`src/rtl/mac_array_drain.sv`:
```
// mac_array_drain: captures per-lane MAC results, buffers complete sets and streams them one word per beat.
module mac_array_drain #(
  parameter int ACC_W  = 16,
  parameter int N_MACS = 4,
  parameter int DEPTH  = 2
) (
  input  logic                    clk,
  input  logic                    rst,
  input  logic signed [ACC_W-1:0] acc_in_0,
  input  logic signed [ACC_W-1:0] acc_in_1,
  input  logic signed [ACC_W-1:0] acc_in_2,
  input  logic signed [ACC_W-1:0] acc_in_3,
  input  logic [N_MACS-1:0]       valid_in,
  output logic [N_MACS-1:0]       clear_out,
  output logic [ACC_W-1:0]        out_data,
  output logic [1:0]              out_lane,
  output logic                    out_last,
  output logic                    out_valid,
  input  logic                    out_ready,
  output logic                    overflow,
  output logic                    busy
);
  localparam int PW = DEPTH > 1 ? $clog2(DEPTH) : 1;
  localparam int CW = $clog2(DEPTH + 1);
  typedef enum logic {IDLE, SEND} state_t;
  state_t state, state_nxt;
  logic [ACC_W-1:0] acc [N_MACS];
  logic [N_MACS-1:0][ACC_W-1:0] hold;
  logic [N_MACS-1:0][ACC_W-1:0] mem [DEPTH];
  logic [N_MACS-1:0] pending, pending_nxt, cap;
  logic [PW-1:0] wptr, rptr;
  logic [CW-1:0] count, count_nxt;
  logic [1:0] lane;
  logic beat, pop, push;
  assign acc[0] = acc_in_0;
  assign acc[1] = acc_in_1;
  assign acc[2] = acc_in_2;
  assign acc[3] = acc_in_3;
  function automatic logic [PW-1:0] inc(input logic [PW-1:0] p);
    return p == PW'(DEPTH - 1) ? '0 : p + 1'b1;
  endfunction
  // A pop frees a slot on the same edge, so a full buffer still accepts a push then.
  always_comb begin
    cap         = valid_in & ~pending;
    beat        = out_valid & out_ready;
    pop         = beat & (lane == 2'd3);
    push        = &pending && (count < CW'(DEPTH) || pop);
    pending_nxt = (pending & {N_MACS{~push}}) | cap;
    count_nxt   = count + CW'(push) - CW'(pop);
    state_nxt   = count_nxt != '0 ? SEND : IDLE;
  end
  assign out_valid = state == SEND;
  assign out_data  = out_valid ? mem[rptr][lane] : '0;
  assign out_lane  = lane;
  assign out_last  = out_valid && lane == 2'd3;
  always_ff @(posedge clk) begin
    if (rst) begin
      state     <= IDLE;
      pending   <= '0;
      clear_out <= '0;
      overflow  <= 1'b0;
      busy      <= 1'b0;
      wptr      <= '0;
      rptr      <= '0;
      count     <= '0;
      lane      <= '0;
    end else begin
      state     <= state_nxt;
      pending   <= pending_nxt;
      clear_out <= cap;
      overflow  <= overflow | (|(valid_in & pending));
      busy      <= (|pending_nxt) || count_nxt != '0;
      count     <= count_nxt;
      if (beat) lane <= lane + 2'd1;
      if (pop) rptr <= inc(rptr);
      if (push) wptr <= inc(wptr);
    end
  end
  always_ff @(posedge clk) begin
    if (!rst && push) mem[wptr] <= hold;
    for (int i = 0; i < N_MACS; i++)
      if (cap[i]) hold[i] <= acc[i];
  end
endmodule

```
`config.mk`:
```
export PLATFORM = ihp-sg13g2
export DESIGN_NAME = mac_array_drain
export DESIGN_NICKNAME = d
export VERILOG_FILES = /design/src/rtl/mac_array_drain.sv
export SDC_FILE = /design/constraint.sdc
export NUM_CORES = 1
export LEC_CHECK = 0
export BUFFER_PORTS_ARGS = -buffer_cell sg13g2_buf_2
export CAP_MARGIN = 10
export CORE_MARGIN = 22
export CORE_UTILIZATION = 49
export CTS_BUF_LIST = sg13g2_buf_4 sg13g2_buf_8
export CTS_CLUSTER_DIAMETER = 50
export DETAILED_ROUTE_END_ITERATION = 6
export PLACE_DENSITY = 0.71
export SYNTH_ARGS = -nofsm -noshare
export SYNTH_HDL_FRONTEND = slang
export SYNTH_SLANG_ARGS = --single-unit
```
`constraint.sdc`:
```
create_clock -name clk -period 1.5 [get_ports clk]
set_input_delay 0.075 -clock clk [delete_from_list [all_inputs] [get_ports clk]]
set_output_delay 0.075 -clock clk [all_outputs]
set_load 0.02 [all_outputs]
```
==> impl_metrics.yaml, run 1 <==
synthesis:
  yosysTopAreaCell: "dfrbpq_1"
  synth_warnings: 1
  ys_types: 28
  netlist_area_um2: 16800
  ys_seq_area_share_pct: 61.1
  netlist_instances: 565
  synth_top_area_share_pct: 61.1
  synth-seq-cells: 210
  synth.area.top_cells: "dfrbpq_1, mux2_1, mux4_1, buf_16, and2_1"
  avgSynthCellArea_um2: 29.8
drt:
  ant_nets: 0
  drtIter0Drc: 201
  wl_per_cell_um: 28.6
  route.detailed.drc: 0
  vias: 5344
  via_per_inst: 5.25
  drt-pass1-iter-count: 4
  drt-total-wl_mm: 29.1
timing:
  drv_fanout: 0
  fin_crit_ns: 1.42
  hold_ws_ns: 0.0650
  setup_tns_ns: 0
  drv_slew: 0
  finalHoldViolCount: 0
  finalSetupViolCount: 0
  rsz0062_at_grt: "true"
  slew_headroom_pct: 82.1
  fin_crit_sh_pct: 95.0
  worst_pin_slew_ns: 0.448
  finClkSkew_ns: 0.00496
  fmax_mhz: 702
clock_network:
  cts-root-buf: "buf_8"
  clk_latency_ns: 0.27
  cts_tree: "built"
  numClockSinks: 210
  clockBufferDepth: 3
  path_clk_slew_ns: 0.03
  cts_buffers: 41
  cts_max_level: 3
final_layout:
  layout-drive-gt1-share_pct: 17.6
  area_delta_synth_final_pct: 26.2
  nNetsFinal: 1070
  diodes: 0
  layout_common_cells: "tiehi, dfrbpq_1, mux2_1"
  design_area_um2: 21200
  layout_commonest_cell: "tiehi"
die:
  io_pins: 97
  num_tap_cells: 0
  core-area_um2: 33600
  dieArea_um2: 52600
  die_w_um: 229
  num_rows: 48
  die_y_um: 229
  start_util_pct: 50.1
setup_path:
  reg2regPathDepth: 6
  arrival_ns: 1.35
  crit_fanout: 7
  critPathKind: "reg2out"
  cp.required_ns: 1.42
  start_kind: "register"
  end_kind: "output port"
hold_path:
  holdCritPathClass: "in2reg"
  hold_depth: 3
global_route:
  grt-ovfl-total: 0
  grt_pass1_wl_mm: 45.2
  grt.total_usage_pct: 7.58
  grt_max_degree: 9
  grt_pass1_vias: 6165
  antenna_found_initial: 0
pwr:
  total_power_uw: 12800
  irDropWorstVdd_mv: 7.80
  p_leak_uw: 0.929
  power_density_nw_per_um2: 605
flow_run:
  drv_cap: 0
placed_design:
  place.gp.congestion: 0.521
  portBuffers: 96
  hpwl_mm: 22.5
  placed_cell_area_um2: 18900
run_status:
  status: "finished clean"
## worst max-delay path, cell delays in order (launching register included)
cell,delay [ns]
dfrbpq_2,0.28
buf_4,0.19
mux4_1,0.26
mux2_1,0.13
and2_1,0.10
buf_2,0.11
## state kept, by name (all words and copies together), names as in the netlist, named ones only
register / cells
wptr: 1
clear_out: 4
hold: 64
out_lane: 2
out_valid: 1
pending: 4
count: 2
mem: 128
overflow: 1
busy: 1
rptr: 1
## per-layer routing
metal | global-route usage (%) | vias to the layer above | wire length, um | part of all wire [%]
Metal2 | 19.5 | 2367 | 16800 | 58
Metal4 | 0 | 0 | 123 | 0.42
Metal3 | 11.7 | 28 | 12200 | 42
Metal1 | - | 2949 | - | -
Metal5 | 0 | - | 0 | 0
## synth_stat cells
library cell,number
a21o_1,2
a21oi_1,7
a21oi_2,1
a221oi_1,3
and2_1,23
and3_1,2
and4_1,1
buf_1,19
buf_16,13
buf_2,4
buf_8,2
dfrbpq_1,210
inv_1,2
mux2_1,208
mux4_1,32
nand2_1,1
nand3_1,2
nand3b_1,1
nand4_1,2
nor2_1,13
nor2b_1,4
nor3_1,1
nor4_1,2
o21ai_1,3
or3_1,1
tiehi,1
xnor2_1,3
xor2_1,2
## report_power, final
group / total, uW / internal [uW] / switching (uW)
Sequential: 8310 / 8100 / 214
Clock: 3820 / 2300 / 1520
Combinational: 723 / 468 / 255
Total: 12800 / 10900 / 1990
## cell type report
type,instances,area [um2]
Sequential cell,210,10300
Multi-Input combinational cell,314,5720
Tie cell,210,1520
Fill cell,1565,12400
Clock inverter,16,99.8
Inverter,2,10.9
Timing Repair Buffer,220,2520
Clock buffer,46,1090
## final timing paths
kind	slack [ns]	endpoint	start
worst max-delay path	0.08	out_data[1]	register
worst min-delay path	0.07	overflow	valid_in[2]
worst max register to register	0.10	mem[0][30]	pending[2]
worst min register to register	0.32	mem[0][35]	mem[0][35]
## kinds of logic (layout without fill, tap and decap cells)
kind of cell | count (synthesis) | after routing | share of synthesized area [%]
buffers and inverters | 40 | 284 | 4.88
and+or+nand+nor | 53 | 53 | 2.87
muxes | 240 | 240 | 29.7
xor gates and xnor gates | 5 | 5 | 0.431
DFF | 210 | 210 | 61.1
other | 1 | 210 | 0.0431
AOI/OAI and AO/OA | 16 | 16 | 1.03
## what timing repair did
action / in CTS / in global routing
endpoints found under the setup margin: 16 / 36
hold endpoints to repair: 67 / 1
gates cloned: 0 / 0
gates resized for setup: 14 / 7
pin swaps: 0 / 1
hold buffers: 64 / 1
setup buffers: 0 / 1
## stage by stage
step           utilization [%]  cells  setup WS [ns]
4_1_cts                   63.0   1016        0.00248
3_3_place_gp              56.3    890          0.108
5_1_grt                   63.2   1018        -0.0148
3_5_place_dp              56.3    890         0.0970
2_1_floorplan                -    774          0.221
6_report                  63.2   1018         0.0755
No activity file was read; power rests on OpenSTA's default activity.
==> run 2: changes to the inputs <==
- ABC_AREA: default -> 1
- PLACE_DENSITY: 0.71 -> 0.7
- SETUP_SLACK_MARGIN: default -> 0.15
==> impl_metrics.yaml, run 2 <==
run_status:
  status: "finished clean"
timing:
  rsz0062_at_grt: "true"
  slew_headroom_pct: 87.9
  fmax_mhz: 753
  setup_tns_ns: 0
  finClkSkew_ns: 0.00545
  drv_slew: 0
  fin_crit_ns: 1.33
  fin_crit_sh_pct: 88.6
  finalSetupViolCount: 0
  worst_pin_slew_ns: 0.302
  finalHoldViolCount: 0
  drv_fanout: 0
global_route:
  grt_pass1_wl_mm: 50.6
  grt-ovfl-total: 0
  grt_max_degree: 9
  grt_pass1_vias: 7750
  antenna_found_initial: 0
  grt.total_usage_pct: 7.97
final_layout:
  layout_common_cells: "nand2_1, o21ai_1, tiehi"
  largest_register_ffs: 128
  layout_top_registers: "mem (128), hold (64)"
  top_register: "mem"
  layout-drive-gt1-share_pct: 15.8
  area_delta_synth_final_pct: 30.1
  diodes: 0
  multi_input_area_um2: 5600
  layout_commonest_cell: "nand2_1"
  design_area_um2: 22600
  nNetsFinal: 1532
  fin_util_pct: 64.9
  register_area_um2: 10300
  fill_cells: 1681
setup_path:
  start_kind: "register"
  critPathKind: "reg2out"
  critical_path.startpoint: "out_lane[0]"
  cp_top_family: "compound AO/OA/AOI/OAI gates"
  path_buf_inv: 3
  end_kind: "output port"
  max_stage_delay_ns: 0.22
  r2r_start: "out_lane[1]"
  critical_path.cell_chain: "inv_4, buf_2, a21oi_1, o21ai_1, a21o_1, a21oi_1, buf_2"
  cpMaxStageDelayCell: "dfrbpq_2"
  arrival_ns: 1.25
  cp.required_ns: 1.42
  crit_fanout: 8
drt:
  drt-total-wl_mm: 32.4
  routedLengthmetal2_mm: 18.3
  dr_wl_metal4_mm: 1.04
  via_per_inst: 5.10
  ant_nets: 0
  wl_metal3_mm: 13.0
  wl_per_cell_um: 22.0
  vias: 7514
  drt-pass1-iter-count: 5
  route.detailed.drc: 0
  drtIter0Drc: 306
clock_network:
  cts_tree: "built"
  cts-root-buf: "buf_8"
  numClockSinks: 210
  clockBufferDepth: 3
  path_clk_slew_ns: 0.03
  cts_max_level: 3
  cts_buffers: 39
  clk_latency_ns: 0.27
synthesis:
  synth_commonest_cells: "nand2_1, o21ai_1, dfrbpq_1"
  ys_types: 24
  synthMuxAreaShare_pct: 3.24
  synth_xor_area_share_pct: 0.0837
  synth.area.top_cells: "dfrbpq_1, o21ai_1, nand2_1, mux2_1, inv_1"
  synth_top_area_share_pct: 59.3
  synthSimpleGateAreaFrac_pct: 12.9
  synth_comb_area_leader: "compound AO/OA/AOI/OAI gates"
  ys_seq_area_share_pct: 59.3
  avgSynthCellArea_um2: 17.6
  synthFlopType: "dfrbpq_1"
  yosysTopAreaCell: "dfrbpq_1"
  synth-compound-area-share_pct: 15.4
  netlist_area_um2: 17300
  synth_most_common_cell: "nand2_1"
  synth-seq-cells: 210
  netlist_instances: 983
  synth_warnings: 1
die:
  die_y_um: 232
  start_util_pct: 49.9
  num_tap_cells: 0
  die_w_um: 232
  dieArea_um2: 53900
  num_rows: 49
  core-area_um2: 34800
  io_pins: 97
pwr:
  p_int_uw: 10400
  p_leak_uw: 0.917
  irDropWorstVdd_mv: 14.0
  power_density_nw_per_um2: 552
  switching_power_uw: 2030
  pwr-share-seq_pct: 65.2
  total_power_uw: 12500
  pwr-share-clk_pct: 28.5
  swShare_pct: 16.3
  power.share.combinational_pct: 6.3
flow_run:
  drv_cap: 0
hold_path:
  holdCritPathClass: "in2reg"
  hold_start: "valid_in[0]"
placed_design:
  hpwl_mm: 24.5
  place.gp.congestion: 0.515
  placed_cell_area_um2: 19600
  portBuffers: 96
==> run 2: cell types whose count changed after synthesis, sizes merged, moves of 14 or more <==
cell,before,now
nand2,1,217
buf,38,65
a21oi,8,39
inv,2,99
mux2,208,31
mux4,32,0
nand2b,0,30
nand3,2,17
a21o,2,16
o21ai,3,211
a22oi,0,17
and2,23,0
==> run 2: power by group through the flow <==
stage | logic, uW | clock network (uW) | registers, uW
2_1_floorplan | 434 | 0 | 8180
3_3_place_gp | 655 | 0 | 8190
3_5_place_dp | 665 | 0 | 8200
4_1_cts | 777 | 3590 | 8130
5_1_grt | 898 | 3820 | 8140
6_report | 786 | 3540 | 8120
==> run 2: timing repair <==
action / in CTS / in global routing
endpoints found under the hold margin: 69 / 0
hold buffers: 66 / 0
gates cloned: 0 / 0
endpoints found under the setup margin: 25 / 95
pin swaps: 14 / 24
setup buffers: 3 / 19
gates resized for setup: 41 / 64
==> run 2: final timing paths <==
path	to	depth (start not counted)	slack, ns
max	out_data[7]	7	0.17
min	overflow	3	0.06
max reg2reg	mem[0][52]	11	0.23
min reg2reg	mem[1][63]	2	0.29
==> run 2: area by class of cell <==
type | instances | area share, %
timing repair buffer | 293 | 15.6
sequential | 210 | 45.6
clock inverter | 13 | 0.418
multi-input combinational | 608 | 24.8
tie | 210 | 6.75
inverter | 99 | 2.51
clock buffer | 41 | 4.28
==> run 2: metal layers <==
layer | global-route usage, % | part of all wire [%] | up-vias
Metal2 | 21.1 | 57 | 3232
Metal1 | - | - | 4140
Metal5 | 0 | 0 | -
Metal4 | 0.0811 | 3.2 | 0
Metal3 | 11.8 | 40 | 142
==> run 2: worst register-to-register path: stages (launching register included) <==
cell      delay (ns)
dfrbpq_2        0.24
nand2_2         0.10
inv_4           0.06
nand2_2         0.07
nand2_2         0.04
nand2_2         0.06
inv_4           0.04
nand3_1         0.12
buf_4           0.13
buf_4           0.09
buf_1           0.11
o21ai_1         0.09
==> run 2: stage by stage <==
step	worst slack, ns	hold WS (ns)	instances
2_1_floorplan	0.285	0.174	1192
3_3_place_gp	0.0709	0.239	1332
3_5_place_dp	0.0469	0.243	1332
4_1_cts	0.133	0.0488	1455
5_1_grt	0.0606	0.0403	1474
6_report	0.171	0.0630	1474
==> run 2: cell families (layout without fill, tap and decap cells) <==
family          count (synthesis)  after routing
mux                            31             31
xor+xnor                        1              1
simple gates                  292            292
other cells                     1            210
compound gates                284            284
buf+inv                       164            446
flops                         210            210
==> run 3: changes to the inputs <==
- CTS_BUF_LIST: sg13g2_buf_4 sg13g2_buf_8 -> default
==> impl_metrics.yaml, run 3 (synthesized netlist as in run 2, its figures left out) <==
clock_network:
  cts_buffers: 39
  numClockSinks: 210
  cts_max_level: 3
  cts_tree: "built"
  clockBufferDepth: 3
  cts-root-buf: "buf_8"
  clk_latency_ns: 0.29
  path_clk_slew_ns: 0.02
final_layout:
  layout-drive-gt1-share_pct: 15.9
  top_register: "mem"
  fill_cells: 1608
  fin_util_pct: 67.1
  area_delta_synth_final_pct: 34.6
  largest_register_ffs: 128
  multi_input_area_um2: 5620
  diodes: 0
  finalNonFillerCells: 1476
  layout_top_registers: "mem (128), hold (64)"
  nNetsFinal: 1534
  layout_commonest_cell: "nand2_1"
  register_area_um2: 10300
  layout_common_cells: "nand2_1, o21ai_1, tiehi"
die:
  start_util_pct: 49.9
  core-area_um2: 34800
  die_y_um: 232
  dieArea_um2: 53900
  io_pins: 97
  num_tap_cells: 0
  num_rows: 49
  die_w_um: 232
run_status:
  status: "finished clean"
drt:
  wl_per_cell_um: 22.2
  drt-total-wl_mm: 32.8
  drt-pass1-iter-count: 4
  ant_nets: 0
  via_per_inst: 5.10
  route.detailed.drc: 0
  vias: 7532
  drtIter0Drc: 355
timing:
  finalHoldViolCount: 0
  slew_headroom_pct: 87.8
  hold_ws_ns: 0.0486
  worst_pin_slew_ns: 0.306
  drv_slew: 0
  drv_fanout: 0
  finalSetupViolCount: 0
  rsz0062_at_grt: "true"
  finClkSkew_ns: 0.00724
  setup_tns_ns: 0
  fmax_mhz: 745
  fin_crit_ns: 1.34
  fin_crit_sh_pct: 89.5
pwr:
  irDropWorstVdd_mv: 11.0
  power_density_nw_per_um2: 610
  p_leak_uw: 0.895
  total_power_uw: 14200
global_route:
  grt_max_degree: 9
  grt_pass1_wl_mm: 50.7
  antenna_found_initial: 0
  grt-ovfl-total: 0
  grt_pass1_vias: 7747
  grt.total_usage_pct: 8.00
placed_design:
  place.gp.congestion: 0.515
  dp_cells: 1332
  portBuffers: 96
  hpwl_mm: 24.5
flow_run:
  drv_cap: 0
setup_path:
  path_common_cell: "buf_8"
  end_kind: "output port"
  max_stage_delay_ns: 0.20
  start_kind: "register"
  arrival_ns: 1.27
  critical_path.cell_chain: "buf_8, buf_8, mux2_1, a22oi_1, a21oi_2, buf_8"
  critPathKind: "reg2out"
  crit_fanout: 7
  cp.required_ns: 1.42
  cpMaxStageDelayCell: "dfrbpq_2"
hold_path:
  holdCritPathClass: "in2reg"
[run 3: power by group]
group	total (uW)	switching [uW]	internal, uW
logic	793	463	330
registers	8140	84.1	8060
clock network	5300	1730	3570
[run 3: final timing paths]
| path | cells after the start | slack (ns) | end | start |
|---|---|---|---|---|
| worst min register to register | 2 | 0.29 | mem[1][44] | mem[1][44] |
| worst max-delay path | 6 | 0.16 | out_data[11] | register |
| worst max register to register | 11 | 0.24 | mem[0][17] | out_lane[0] |
| worst min-delay path | 3 | 0.05 | overflow | valid_in[0] |
[run 3: final cells by class]
cell class | instances | area share, %
inverter | 99 | 2.41
sequential | 210 | 44.1
timing repair buffer | 295 | 15.3
clock buffer | 41 | 7.13
clock inverter | 13 | 0.404
tie | 210 | 6.53
multi-input combinational | 608 | 24.1
[run 3: per-layer routing]
| layer | global-route usage (%) | wire, um | up-vias |
|---|---|---|---|
| Metal3 | 11.8 | 13200 | 127 |
| Metal4 | 0.0324 | 1040 | 0 |
| Metal2 | 21.2 | 18600 | 3242 |
| Metal5 | 0 | 0 | - |
| Metal1 | - | - | 4163 |
[run 3: what timing repair did]
item                                    in CTS  in global routing
endpoints found under the setup margin      32                105
resized for setup                           60                 44
setup buffers                                7                 17
pin swaps                                   25                 23
hold endpoints to repair                    69                  0
hold buffers                                66                  0
[run 3: per-stage QoR]
stage / cell area (um2) / setup slack, ns
3_5_place_dp: 19600 / 0.0469
4_1_cts: 22900 / 0.139
5_1_grt: 23300 / 0.0900
2_1_floorplan: 18900 / 0.285
3_3_place_gp: 19600 / 0.0709
6_report: 23300 / 0.157
[run 3: critical path: cells and delay by family, from the launching register on]
family	cells	cell delay, ns
buffers and inverters	3	0.28
multiplexers	1	0.18
flip-flops	1	0.20
AO/OA/AOI/OAI	2	0.32
